## config.mk

```make
export PLATFORM = ihp-sg13g2
export DESIGN_NAME = car_pass_gen
export DESIGN_NICKNAME = d
export VERILOG_FILES = /design/src/rtl/car_pass_gen.sv
export SDC_FILE = /design/constraint.sdc
export NUM_CORES = 1
export LEC_CHECK = 0
export BUFFER_PORTS_ARGS = -buffer_cell sg13g2_buf_4
export CORE_MARGIN = 18
export CORE_UTILIZATION = 53
export CTS_BUF_LIST = sg13g2_buf_8
export CTS_CLUSTER_SIZE = 4
export DETAILED_ROUTE_END_ITERATION = 10
export PLACE_DENSITY = 0.89
export SETUP_SLACK_MARGIN = 0.3
export SLEW_MARGIN = 20
export SYNTH_ARGS = -nofsm -noshare
export SYNTH_HDL_FRONTEND = slang
export SYNTH_SLANG_ARGS = --single-unit
export TNS_END_PERCENT = 5
```

## constraint.sdc

```tcl
create_clock -name clk -period 1.65 [get_ports clk]
set_clock_uncertainty 0.1 [all_clocks]
set_input_delay 0.165 -clock clk [delete_from_list [all_inputs] [get_ports clk]]
set_output_delay 0.165 -clock clk [all_outputs]
set_load 0.05 [all_outputs]
```

## src/rtl/car_pass_gen.sv

```systemverilog
// car_pass_gen: drives the botonA/botonB barrier lines through the phase
// sequence of a car entering or leaving, and counts completed passages.
// Optional feature macro: CARGEN_BACKOUT_EN (aborted passages P1 -> P2 -> P1 -> GAP).
module car_pass_gen #(
  parameter int unsigned HOLD_CYCLES = 4,
  parameter int unsigned GAP_CYCLES  = 2
) (
  input  logic       clk,
  input  logic       reset,
  input  logic       start,
  input  logic       dir,
  input  logic       backout,
  output logic       botonA,
  output logic       botonB,
  output logic       busy,
  output logic       done,
  output logic       aborted,
  output logic [7:0] n_entries,
  output logic [7:0] n_exits
);

  localparam logic [7:0] HoldLoad = 8'(HOLD_CYCLES - 1);
  localparam logic [7:0] GapLoad  = 8'(GAP_CYCLES - 1);

  typedef enum logic [2:0] {StIdle, StP1, StP2, StP3, StGap} state_e;

  state_e     state_q, state_d;
  logic [7:0] cnt_q, cnt_d;
  logic       dir_q, dir_d;
  logic       abort_q, abort_d;
  logic       backout_cap;

  logic       a_q, a_d, b_q, b_d;
  logic       busy_q, busy_d, done_q, done_d, aborted_q, aborted_d;
  logic [7:0] n_entries_q, n_entries_d, n_exits_q, n_exits_d;

`ifdef CARGEN_BACKOUT_EN
  assign backout_cap = backout;
`else
  logic unused_backout;
  assign unused_backout = backout;
  assign backout_cap    = 1'b0;
`endif

  // State register: phase FSM, phase counter and captured request.
  always_ff @(posedge clk or posedge reset) begin
    if (reset) begin
      state_q <= StIdle;
      cnt_q   <= '0;
      dir_q   <= 1'b0;
      abort_q <= 1'b0;
    end else begin
      state_q <= state_d;
      cnt_q   <= cnt_d;
      dir_q   <= dir_d;
      abort_q <= abort_d;
    end
  end

  // Next-state: advance a phase when the counter hits zero, reloading it on every change.
  always_comb begin
    state_d = state_q;
    cnt_d   = cnt_q;
    dir_d   = dir_q;
    abort_d = abort_q;
    case (state_q)
      StIdle: begin
        if (start) begin
          state_d = StP1;
          cnt_d   = HoldLoad;
          dir_d   = dir;
          abort_d = backout_cap;
        end
      end
      StP1: begin
        if (cnt_q == '0) begin
          state_d = StP2;
          cnt_d   = HoldLoad;
        end else begin
          cnt_d = cnt_q - 8'd1;
        end
      end
      StP2: begin
        if (cnt_q == '0) begin
          state_d = StP3;
          cnt_d   = HoldLoad;
        end else begin
          cnt_d = cnt_q - 8'd1;
        end
      end
      StP3: begin
        if (cnt_q == '0) begin
          state_d = StGap;
          cnt_d   = GapLoad;
        end else begin
          cnt_d = cnt_q - 8'd1;
        end
      end
      StGap: begin
        if (cnt_q == '0) begin
          state_d = StIdle;
          cnt_d   = '0;
        end else begin
          cnt_d = cnt_q - 8'd1;
        end
      end
      default: begin
        state_d = StIdle;
        cnt_d   = '0;
      end
    endcase
  end

  // Outputs: decoded from the next state so the registered lines line up with the FSM.
  always_comb begin
    a_d         = 1'b0;
    b_d         = 1'b0;
    busy_d      = (state_d != StIdle);
    done_d      = (state_d == StGap) && (cnt_d == '0);
    aborted_d   = 1'b0;
    n_entries_d = n_entries_q;
    n_exits_d   = n_exits_q;
    case (state_d)
      // Entry trips the outer barrier (A) first; exit trips B first.
      StP1: begin
        a_d = ~dir_d;
        b_d = dir_d;
      end
      StP2: begin
        a_d = 1'b1;
        b_d = 1'b1;
      end
      // A backed-out car returns to its first-phase pattern.
      StP3: begin
        a_d = abort_d ? ~dir_d : dir_d;
        b_d = abort_d ? dir_d : ~dir_d;
      end
      default: begin
        a_d = 1'b0;
        b_d = 1'b0;
      end
    endcase
    if (done_d) begin
      aborted_d = abort_d;
      if (!abort_d) begin
        if (dir_d) n_exits_d = n_exits_q + 8'd1;
        else       n_entries_d = n_entries_q + 8'd1;
      end
    end
  end

  // Output registers.
  always_ff @(posedge clk or posedge reset) begin
    if (reset) begin
      a_q         <= 1'b0;
      b_q         <= 1'b0;
      busy_q      <= 1'b0;
      done_q      <= 1'b0;
      aborted_q   <= 1'b0;
      n_entries_q <= '0;
      n_exits_q   <= '0;
    end else begin
      a_q         <= a_d;
      b_q         <= b_d;
      busy_q      <= busy_d;
      done_q      <= done_d;
      aborted_q   <= aborted_d;
      n_entries_q <= n_entries_d;
      n_exits_q   <= n_exits_d;
    end
  end

  assign botonA    = a_q;
  assign botonB    = b_q;
  assign busy      = busy_q;
  assign done      = done_q;
  assign aborted   = aborted_q;
  assign n_entries = n_entries_q;
  assign n_exits   = n_exits_q;

endmodule

```

Word-level counts from Yosys, hierarchy flattened
Index checks and enable logic that the tools add are counted.
- $add $sub $neg: 3
- mux-type cells: 20
- bitwise operators: 2
- reductions and logical operators: 8
- equality and inequality tests: 8
- operators by type and width (cell ; number):
    8-bit 2-to-1 mux ; 4
    8-bit case mux with 4 select lines ; 1
    8-bit by 1-bit adder with 8-bit output (second input constant) ; 2
    8-bit logical NOT ; 2
    3-bit 2-to-1 mux ; 5
    3-bit case mux with 5 select lines ; 1
    3-bit by 2-bit equality test with 1-bit output (second input constant) ; 4
    8-bit by 1-bit subtractor with 8-bit output (second input constant) ; 1
    1-bit 2-to-1 mux ; 7
    3-bit by 1-bit equality test with 1-bit output (second input constant) ; 2
    3-bit equality test (second input constant) ; 2
    1-bit case mux with 3 select lines ; 2
    3-bit AND reduction ; 2
    3-bit logical NOT ; 1
    3-bit nonzero test ; 1
    1-bit inverter ; 2
    2-bit OR reduction ; 1
    1-bit logical AND ; 1
- word-level logic and storage cells: 52
- input port bits: 5
- output and inout port bits: 21
- bits in registers: 34

Depth between registers and ports, before layout
Gate-level depths: netlist of the first run.
- word-level depth: 6
- depth in mapped cells: 11
- mapped depth without buffers: 7

Worst setup path after synthesis of the first run
Ideal clock, no wire load.
- path kind: register to register
- start point: reg cnt_q[0]
- end point: reg n_exits_q[5] (netlist: n_exits[5])
- data required time: 1.420 ns
- arrival: 1.458 ns
- setup time: 0.130 ns
- slack: -0.038 ns
- clock period less this slack: 1.688 ns
- path buffers: 2
- stages on the path, launching flop included: 10
- cells stage by stage: dfrbpq_1 buf_8 nor4_2 and2_2 nand4_1 a221oi_1 nand4_1 buf_4 nor4_1 xor2_1
- cells in the longest elaborated chain, start to end: 6
- elaborated cells between the ends (all ways): 16
- those cells by class: add/sub (1); eq/ne (1); mux (10); reduce/logical (4)
- RTL lines (what ; RTL line ; RTL):
    start, declared ; 28 ; logic [7:0] cnt_q, cnt_d;
    start signal, assigned ; 54 ; cnt_q <= cnt_d;
    8-bit by 1-bit subtractor with 8-bit output or 8-bit logical NOT (tied branches) ; n/a ;
    8-bit 2-to-1 mux (tied with other cells) ; 76, 84 ;
    8-bit case mux with 4 select lines or 3-bit case mux with 5 select lines (tied branches) ; 66 ; case (state_q)
    8-bit logical NOT or 3-bit equality test (tied branches) ; 119 ; done_d = (state_d == StGap) && (cnt_d == '0);
    1-bit logical AND * ; 119 ;
    3-bit AND reduction (no source line) * ; n/a ;
    end signal, assigned ; 169 ; n_exits_q <= n_exits_d;
    end, declared ; 35 ; logic [7:0] n_entries_q, n_entries_d, n_exits_q, n_exits_d;
Every way passes the cells marked *; elsewhere a longest branch is shown, timed or not.
A chain may end at the register's enable or synchronous reset.

Worst setup path after layout of the first run
- start point: reg cnt_q[1]
- end point: reg busy_q (netlist: busy)
- cells in the longest elaborated chain, start to end: 4
- elaborated cells between the ends (all ways): 7
- those cells by class: mux (5); reduce/logical (2)
- RTL lines (what ; RTL line ; RTL):
    8-bit logical NOT * ; n/a ;
    3-bit 2-to-1 mux, on equally long branches ; n/a ;
    3-bit case mux with 5 select lines * ; 66 ;
    via state_d[2] ; 27 ; state_e state_q, state_d;
    3-bit nonzero test * ; 118 ; busy_d = (state_d != StIdle);
    via busy_d ; 34 ; logic busy_q, busy_d, done_q, done_d, aborted_q, aborted_d;
    end signal, assigned ; 165 ; busy_q <= busy_d;
    end, declared ; 34 ;
The timed path passes the listed nets; every way through them passes the cells marked *.

==> impl_metrics.py, run 1 <==
metrics = {
    "run_status": {
        "outcome": "complete, but fails checks",
        "violations": "negative setup slack",
    },
    "yosys": {
        "synth.avg_cell_area_sq_um": 17.1,
        "synth_commonest_cells": "dfrbpq_1, o21ai_1, nor3_1",
        "ys.flop_type": "dfrbpq_1",
        "yosysWarnings": 1,
        "synth.top_cell.area_share_pct": 50.1,
        "postSynthCellCount": 195,
        "ys_ff_latch": 34,
        "synth_most_common_cell": "dfrbpq_1",
        "synthDistinctLibCells": 32,
        "netlist.top_cell.by_area": "dfrbpq_1",
        "synth-seq-area-share_pct": 50.1,
        "synthTopCellsByArea": "dfrbpq_1, xor2_1, o21ai_1",
        "synth_fp_nets": 200,
        "netlist_area_sq_um": 3330,
    },
    "setup_path": {
        "end_kind": "flop",
        "crit_arrival_ns": 1.82,
        "critPathMaxFanout": 4,
        "path_class": "flop to flop",
        "startpoint_type": "flop",
        "crit_required_ns": 1.60,
    },
    "final_layout": {
        "final_nets": 294,
        "syn_to_final_growth_pct": 36.6,
        "drive_above_1_share_pct": 28.6,
        "antennaDiodeCount": 0,
        "multi_input_area_sq_um": 1610,
        "stdcell_count": 294,
        "seqCellArea_sq_um": 1670,
        "fill_cells": 224,
    },
    "grt": {
        "grt_use_total_pct": 7.61,
        "use_metal3_pct": 10.6,
        "antenna_found_initial": 0,
        "metal4_usage_pct": 0,
        "grt-ovfl-total": 0,
        "grt_pass1_vias": 1740,
        "grt_pass1_wl_microns": 11200,
        "gr-usage-metal2_pct": 21.3,
        "grt_most_used_layer": "Metal2",
        "grt_start_max_net_pins": 9,
    },
    "clock_tree": {
        "cts.path.max_buffers": 2,
        "clock-sinks": 34,
        "clk-insertion-delay-late_ns": 0.17,
        "cts_tree": "done",
        "holdBufCountCts": 0,
        "cts_max_level": 3,
        "cts.clk_slew.worst_paths_ns": 0.03,
        "cts_made_buffers": 9,
        "cts-root-buf": "buf_8",
    },
    "timing": {
        "period_share_pct": 113,
        "holdWs_ns": 0.182,
        "period_minus_slack_ns": 1.87,
        "hold_viol_final": 0,
        "slew_headroom_pct": 89.8,
        "drv_fanout": 0,
        "setup_violations": 15,
        "maxSlewViolCount": 0,
        "grt_setup_unrepaired": "true",
        "layout_setup_ws_ns": -0.221,
        "worst_pin_slew_ns": 0.257,
        "timing.fmax_ghz": 0.534,
    },
    "place": {
        "dp_hpwl_microns": 4510,
        "place_congestion": 0.464,
        "place_inst": 258,
        "portBuffers": 24,
    },
    "detailed_routing": {
        "wl_per_cell_microns": 26.4,
        "vias": 1861,
        "post_drt_via_cell_ratio": 6.33,
        "drc": 0,
        "drt_wl_total_microns": 7780,
        "drtIter0Drc": 171,
        "drt.antenna.violating_nets": 0,
        "detail_route.first_pass.iterations": 4,
    },
    "die": {
        "die_x_microns": 115,
        "core_area_sq_um": 5950,
        "start_util_pct": 55.9,
        "nWellTaps": 0,
        "die_area_sq_um": 13300,
        "fp-row-count": 20,
        "ios": 26,
        "die_y_microns": 115,
    },
    "pwr": {
        "p_leak_nw": 127,
        "vdd_drop_max_mv": 6.75,
        "powerDensity_nw_per_um2": 701,
    },
    "hold_path": {
        "hold_class": "primary input to flop",
    },
    "flow_run": {
        "cap_violations": 0,
    },
}
[cells by family after synthesis]
family,count (synthesis),synth area share [%]
xor+xnor,20,8.73
flops,34,50.1
compound gates,33,10.1
mux,1,0.546
buf+inv,21,5.51
simple gates,86,25.0
[power by group]
group          internal (mW)  switching (mW)
registers               1.32           0.102
clock network          0.413           0.255
logic                  0.447           0.641
total                   2.18           0.999
[stage by stage]
| step | setup WS, ns | utilization [%] | power, mW | cell area [sq um] | setup TNS [ns] |
|---|---|---|---|---|---|
| finish | -0.221 | 76.3 | 3.18 | 4540 | -0.967 |
| global route | -0.273 | 76.3 | 3.34 | 4540 | -3.48 |
| CTS | -0.0410 | 74.0 | 3.03 | 4410 | -0.0652 |
| detailed placement | -0.0680 | 67.5 | 2.34 | 4020 | -0.291 |
| global placement | -0.00970 | 67.5 | 2.31 | 4020 | -0.0402 |
| floorplan | 0.0402 | - | 2.07 | 3400 | 0 |
[cell usage in the layout (no fill, tap or decap), types with 2 or more instances in the layout]
cell       n
buf_1     47
dfrbpq_1  30
buf_4     25
inv_1     20
o21ai_1   18
buf_2     14
xor2_1    13
buf_8     13
nor2_1    12
nor3_1    10
nor3_2    10
nand2_1   10
nor4_2     8
nand3_1    7
xnor2_1    7
a21oi_1    5
a21o_1     5
and2_1     4
nand4_1    4
dfrbpq_2   4
nor2_2     3
nor4_1     3
nor2b_1    3
a21oi_2    2
nand2b_1   2
nand2_2    2
or4_1      2
a221oi_1   2
or3_1      2
[worst max-delay path: stages (launching register included)]
cell and delay, ns:
dfrbpq_2 0.20, nor4_2 0.16, and2_2 0.15, nand4_1 0.15, buf_1 0.11, buf_1 0.07
buf_2 0.08, buf_2 0.08, buf_2 0.08, buf_2 0.08, buf_1 0.06, buf_1 0.06
buf_1 0.07, buf_1 0.06, buf_1 0.07, o21ai_1 0.06, or3_1 0.13
[area by class of cell]
cell class	instances	share of cell area, %
flip-flops and latches	34	36.8
multi-input cells	140	35.6
repair buffers	90	20.4
clock buffers	9	4.67
inverters	14	1.72
clock inverters	7	0.839
[path summary, 6_finish.rpt]
kind                                                to                   start  cells past startpoint  slack, ns
worst max register to register          busy$_DFF_PP0_      cnt_q[1]$_DFF_PP0_                     16      -0.22
worst min register to register  n_exits[4]$_DFFE_PP0P_  n_exits[4]$_DFFE_PP0P_                      1       0.18
worst min-delay path                   dir_q$_DFF_PP0_                     dir                      3       0.18
worst max-delay path                    busy$_DFF_PP0_      cnt_q[1]$_DFF_PP0_                     16      -0.22
min in group asynchronous           cnt_q[0]$_DFF_PP0_                   reset                      2       0.19
max in group asynchronous            abort_q$_DFF_PP0_                   reset                      4       0.80
[layer usage]
layer | up-vias | routed length, microns
Metal1 | 905 | -
Metal2 | 840 | 4040
Metal3 | 110 | 2980
Metal4 | 6 | 745
Metal5 | - | 9
[state kept, by name, indices dropped and copies added, names as in the netlist]
| signal | flops |
|---|---|
| abort_q | 1 |
| dir_q | 1 |
| n_entries | 8 |
| n_exits | 8 |
| state_q | 3 |
| done | 1 |
| botonB | 1 |
| busy | 1 |
| cnt_q | 8 |
| botonA | 1 |
| aborted | 1 |
[timing repair]
| item | 4_1_cts | 5_1_grt |
|---|---|---|
| setup endpoints to repair | 20 | 22 |
| pin swaps | 19 | 25 |
| hold endpoints to repair | 0 | 0 |
| gates resized for setup | 9 | 19 |
| setup buffers | 14 | 6 |
No activity file was read; power rests on OpenSTA's default activity.
==> run 2: changes to the inputs <==
--- a/config.mk
+++ b/config.mk
@@ -5,12 +5,12 @@
 export SDC_FILE = /design/constraint.sdc
 export NUM_CORES = 1
 export LEC_CHECK = 0
-export BUFFER_PORTS_ARGS = -buffer_cell sg13g2_buf_4
 export CORE_MARGIN = 18
-export CORE_UTILIZATION = 53
+export CORE_UTILIZATION = 57
 export CTS_BUF_LIST = sg13g2_buf_8
 export CTS_CLUSTER_SIZE = 4
 export DETAILED_ROUTE_END_ITERATION = 10
+export DONT_BUFFER_PORTS = 1
 export PLACE_DENSITY = 0.89
 export SETUP_SLACK_MARGIN = 0.3
 export SLEW_MARGIN = 20
==> run 2 against run 1 <==
- design area fell by 9.3%
- largest power group unchanged
- combinational power fell by 6%
- maximum frequency rose by 3.6%
- first-iteration DRC count up 13%
- flip-flop and latch count unchanged
- sequential share of layout area rose by 3.8 points
- the run still ends with negative setup slack unresolved
- global-route usage is 1.9 points higher
- critical endpoint is now n_exits[4]$_DFFE_PP0P_
- hold slack worse by 0.080 ns
- cell count shrank 12%
==> impl_metrics.py, run 2 (synthesis gave the netlist of run 1 again) <==
metrics = {
    "timing": {
        "drv_fanout": 0,
        "period_share_pct": 109,
        "worst_pin_slew_ns": 0.311,
        "grt_setup_unrepaired": "true",
        "period_minus_slack_ns": 1.81,
        "slew_headroom_pct": 87.6,
        "holdWs_ns": 0.102,
        "setup_violations": 17,
        "hold_viol_final": 0,
        "timing.fmax_ghz": 0.554,
        "maxSlewViolCount": 0,
        "layout_setup_ws_ns": -0.157,
    },
    "grt": {
        "grt_start_max_net_pins": 9,
        "grt_pass1_wl_microns": 12800,
        "antenna_found_initial": 0,
        "grt_use_total_pct": 9.46,
        "grt_pass1_vias": 1816,
        "grt-ovfl-total": 0,
    },
    "die": {
        "core_area_sq_um": 5450,
        "fp-row-count": 19,
        "nWellTaps": 0,
        "die_area_sq_um": 12600,
        "die_x_microns": 112,
        "ios": 26,
        "die_y_microns": 112,
        "start_util_pct": 61.1,
    },
    "setup_path": {
        "path_buf_inv": 2,
        "reg2regPathDepth": 9,
        "crit_end": "n_exits[4]$_DFFE_PP0P_",
        "worst-path-stages": 9,
        "worst_path_max_delay_cell": "a221oi_1",
        "crit_arrival_ns": 1.74,
        "r2r_end": "n_exits[4]$_DFFE_PP0P_",
        "cp_top_family": "simple AND/OR/NAND/NOR gates",
        "cpPeakStageDelay_ns": 0.22,
        "cp_cell_sequence": "nor4_2, and2_2, nand4_1, a221oi_1, nand4_1, buf_4, buf_8, nor4_2, xor2_1",
        "startpoint_type": "flop",
        "timing.rr.start": "cnt_q[4]$_DFF_PP0_",
        "critPathMaxFanout": 8,
        "worstSetupStartpoint": "cnt_q[4]$_DFF_PP0_",
        "path_class": "flop to flop",
        "end_kind": "flop",
        "crit_required_ns": 1.59,
        "r2r_slack_ns": -0.16,
    },
    "flow_run": {
        "cap_violations": 0,
    },
    "pwr": {
        "powerDensity_nw_per_um2": 780,
        "vdd_drop_max_mv": 6.24,
        "p_leak_nw": 123,
    },
    "detailed_routing": {
        "vias": 1934,
        "drt_wl_total_microns": 8660,
        "detail_route.first_pass.iterations": 4,
        "drc": 0,
        "post_drt_via_cell_ratio": 7.47,
        "drtIter0Drc": 194,
        "drt.antenna.violating_nets": 0,
        "wl_per_cell_microns": 33.4,
    },
    "place": {
        "dp_hpwl_microns": 4840,
        "postPlaceCellArea_sq_um": 3640,
        "portBuffers": 0,
        "place_congestion": 0.478,
    },
    "clock_tree": {
        "cts_made_buffers": 9,
        "clock-sinks": 34,
        "cts_max_level": 3,
        "cts.path.max_buffers": 2,
        "cts-root-buf": "buf_8",
        "clk-insertion-delay-late_ns": 0.17,
        "cts_tree": "done",
        "cts.clk_slew.worst_paths_ns": 0.03,
    },
    "final_layout": {
        "final_cell_area_sq_um": 4120,
        "final_cell_mix": "buf_1, dfrbpq_1, inv_1",
        "drive_above_1_share_pct": 19.7,
        "layout_commonest_cell": "buf_1",
        "syn_to_final_growth_pct": 23.9,
        "fill_cells": 171,
        "final_nets": 259,
        "antennaDiodeCount": 0,
    },
    "run_status": {
        "violations": "negative setup slack",
        "outcome": "complete, but fails checks",
    },
    "hold_path": {
        "hold_class": "primary input to flop",
    },
}
-- run 2: cell types whose count changed in the layout (fill, tap and decap cells not counted), sizes merged --
cell	change
buf	-35
-- run 2: worst reg2reg max path, stage delays in order, from the launching register on --
cell      delay [ns]
dfrbpq_1        0.19
nor4_2          0.20
and2_2          0.16
nand4_1         0.13
a221oi_1        0.22
nand4_1         0.15
buf_4           0.14
buf_8           0.10
nor4_2          0.14
xor2_1          0.15
-- run 2: how the worst min path moves through the flow --
stage / start / end / slack, ns / depth (start not counted)
floorplan: cnt_q[3]$_DFF_PP0_ / cnt_q[3]$_DFF_PP0_ / 0.19 / 2
global placement: abort_q$_DFF_PP0_ / abort_q$_DFF_PP0_ / 0.22 / 1
detailed placement: abort_q$_DFF_PP0_ / abort_q$_DFF_PP0_ / 0.22 / 1
CTS: dir / botonB$_DFF_PP0_ / 0.07 / 2
global route: dir / botonB$_DFF_PP0_ / 0.10 / 2
finish: dir / botonB$_DFF_PP0_ / 0.10 / 2
-- run 2: area by class of cell --
cell class	instances	area (sq um)	share of cell area [%]
clock buffer	9	212	5.15
sequential	34	1670	40.6
multi-input combinational	140	1610	39.0
timing repair buffer	55	510	12.4
clock inverter	7	38.1	0.925
inverter	14	78.0	1.89
-- run 2: metal layers --
layer,wire [microns],vias to the layer above,part of all wire (%),GRT usage (%)
Metal1,-,833,-,-
Metal2,4020,897,46,25.4
Metal3,3190,196,37,11.7
Metal4,1430,8,16,2.87
Metal5,28,-,0.32,0
-- run 2: what timing repair did --
item,in CTS,in global routing
pin swaps,14,11
hold buffers,0,0
gates resized for setup,12,6
setup buffers,10,4
endpoints found under the setup margin,20,22
-- run 2: power by group --
group	internal (mW)	switching (mW)	total, mW
sequential	1.33	0.191	1.52
combinational	0.407	0.623	1.03
clock	0.413	0.256	0.669
-- run 2: through the flow --
stage	util (%)	TNS, ns	instances	setup slack [ns]	power [mW]
final	75.6	-1.80	259	-0.157	3.22
after global routing	75.6	-4.01	259	-0.298	3.34
after CTS	74.2	-0.0535	255	-0.0182	3.08
after floorplan	-	0	195	0.0402	2.07
after global placement	66.8	-0.0856	229	-0.0234	2.23
after detailed placement	66.8	-0.574	229	-0.0956	2.30
==> run 3: changes to the inputs <==
--- a/config.mk
+++ b/config.mk
@@ -5,13 +5,14 @@
 export SDC_FILE = /design/constraint.sdc
 export NUM_CORES = 1
 export LEC_CHECK = 0
+export CAP_MARGIN = 20
 export CORE_MARGIN = 18
-export CORE_UTILIZATION = 57
+export CORE_UTILIZATION = 40
 export CTS_BUF_LIST = sg13g2_buf_8
 export CTS_CLUSTER_SIZE = 4
 export DETAILED_ROUTE_END_ITERATION = 10
 export DONT_BUFFER_PORTS = 1
-export PLACE_DENSITY = 0.89
+export PLACE_DENSITY = 0.68
 export SETUP_SLACK_MARGIN = 0.3
 export SLEW_MARGIN = 20
 export SYNTH_ARGS = -nofsm -noshare
==> run 3 against run 2 <==
- the flow still finishes with violations (negative setup slack)
- wire length is 33% lower
- hold slack worse by 0.029 ns
- global-route usage decreased by 4.1 points
- clock power down 3.1%
- worst setup slack better by 0.081 ns
- maximum frequency is 4.7% higher
==> impl_metrics.py, run 3 (synthesis gave the netlist of run 1 again) <==
metrics = {
    "run_status": {
        "violations": "negative setup slack",
        "outcome": "complete, but fails checks",
    },
    "final_layout": {
        "syn_to_final_growth_pct": 22.7,
        "drive_above_1_share_pct": 15.6,
        "final_cell_area_sq_um": 4080,
        "final_nets": 263,
        "layout_commonest_cell": "buf_1",
        "antennaDiodeCount": 0,
        "final_cell_mix": "buf_1, dfrbpq_1, inv_1",
    },
    "timing": {
        "maxSlewViolCount": 0,
        "period_share_pct": 105,
        "setup_violations": 9,
        "slew_headroom_pct": 87.9,
        "layout_setup_ws_ns": -0.0754,
        "hold_viol_final": 0,
        "worst_pin_slew_ns": 0.303,
        "timing.fmax_ghz": 0.580,
        "holdWs_ns": 0.0733,
        "drv_fanout": 0,
        "grt_setup_unrepaired": "true",
        "period_minus_slack_ns": 1.73,
        "tns_ns": -0.280,
    },
    "place": {
        "portBuffers": 0,
        "place_congestion": 0.476,
        "dp_hpwl_microns": 4270,
        "postPlaceCellArea_sq_um": 3720,
    },
    "die": {
        "nWellTaps": 0,
        "die_x_microns": 127,
        "core_area_sq_um": 7890,
        "start_util_pct": 42.2,
        "die_area_sq_um": 16200,
        "ios": 26,
        "die_y_microns": 127,
        "fp-row-count": 23,
    },
    "setup_path": {
        "cpPeakStageDelay_ns": 0.19,
        "reg2regPathDepth": 16,
        "worst_path_most_repeated_cell": "buf_1",
        "crit_arrival_ns": 1.68,
        "crit_required_ns": 1.60,
        "startpoint_type": "flop",
        "r2r_slack_ns": -0.08,
        "timing.rr.start": "cnt_q[7]$_DFF_PP0_",
        "worst_path_max_delay_cell": "dfrbpq_2",
        "critPathMaxFanout": 2,
        "end_kind": "flop",
        "r2r_end": "busy$_DFF_PP0_",
        "worstSetupStartpoint": "cnt_q[7]$_DFF_PP0_",
        "cp_cell_sequence": "nor4_2, and2_2, nand4_1, buf_1, buf_1, buf_1, buf_1, buf_1, buf_1, buf_1, buf_1, buf_1, buf_1, buf_1, o21ai_1, or3_1",
        "path_class": "flop to flop",
    },
    "clock_tree": {
        "clk-insertion-delay-late_ns": 0.17,
        "cts_made_buffers": 9,
        "cts.clk_slew.worst_paths_ns": 0.03,
        "cts_tree": "done",
        "clock-sinks": 34,
        "cts.path.max_buffers": 2,
        "cts_max_level": 3,
        "cts-root-buf": "buf_8",
        "holdBufCountCts": 0,
    },
    "grt": {
        "grt-ovfl-total": 0,
        "grt_pass1_wl_microns": 9410,
        "grt_use_total_pct": 5.37,
        "antenna_found_initial": 0,
        "grt_pass1_vias": 1544,
        "grt_start_max_net_pins": 9,
    },
    "detailed_routing": {
        "post_drt_via_cell_ratio": 5.87,
        "drt.antenna.violating_nets": 0,
        "wl_metal3_microns": 2380,
        "metal4_wirelength_microns": 95,
        "vias": 1545,
        "drt_wl_total_microns": 5820,
        "drtIter0Drc": 112,
        "detail_route.first_pass.iterations": 4,
        "drc": 0,
        "wl_per_cell_microns": 22.1,
        "wl_metal2_microns": 3350,
    },
    "hold_path": {
        "hold_class": "primary input to flop",
        "hold_depth": 2,
        "whs_endpoint": "botonB$_DFF_PP0_",
        "min_from": "dir",
    },
    "pwr": {
        "vdd_drop_max_mv": 6.94,
        "power_mw": 2.96,
        "p_leak_nw": 258,
        "powerDensity_nw_per_um2": 724,
    },
    "flow_run": {
        "cap_violations": 0,
    },
}
## run 3: power by group
part           internal, mW  total [mW]  switching [mW]
clock                 0.412       0.648           0.235
sequential             1.32        1.50           0.181
combinational         0.355       0.808           0.453
total                  2.09        2.96           0.869
## run 3: layout make-up
| type | instances | area, sq um |
|---|---|---|
| Multi-Input combinational cell | 140 | 1570 |
| Timing Repair Buffer | 59 | 512 |
| Inverter | 14 | 78.0 |
| Clock buffer | 9 | 212 |
| Clock inverter | 7 | 38.1 |
| Sequential cell | 34 | 1670 |
| Fill cell | 450 | 3800 |
## run 3: critical path, delay by kind of cell (launching register included)
kind	cells	cell delay, ns
buffers and inverters	11	0.70
and+or+nand+nor	4	0.57
DFF	1	0.19
AOI/OAI and AO/OA	1	0.05
## run 3: metal layers
layer	vias up	part of all wire [%]	global-route usage, %
Metal2	684	58	14.5
Metal5	-	0	0
Metal3	19	41	7.78
Metal1	842	-	-
Metal4	0	1.6	0
## run 3: timing repair
action	in CTS	in global routing
setup buffers	10	0
pin swaps	14	3
gates resized for setup	3	3
endpoints found under the hold margin	0	0
setup endpoints to repair	20	22
## run 3: stage by stage
step | worst slack, ns | util, % | instances
6_report | -0.0754 | 51.8 | 263
5_1_grt | -0.202 | 51.8 | 263
4_1_cts | -0.0734 | 51.6 | 263
3_5_place_dp | -0.0949 | 47.1 | 237
3_3_place_gp | -0.0595 | 47.1 | 237
2_1_floorplan | 0.0402 | - | 195
## run 3: worst max path at each step
stage	cells after the start	to	slack (ns)
6_report	16	busy$_DFF_PP0_	-0.08
5_1_grt	16	busy$_DFF_PP0_	-0.20
4_1_cts	9	n_entries[5]$_DFFE_PP0P_	-0.07
3_5_place_dp	9	n_exits[6]$_DFFE_PP0P_	-0.09
3_3_place_gp	9	n_entries[5]$_DFFE_PP0P_	-0.06
2_1_floorplan	10	n_entries[2]$_DFFE_PP0P_	0.04
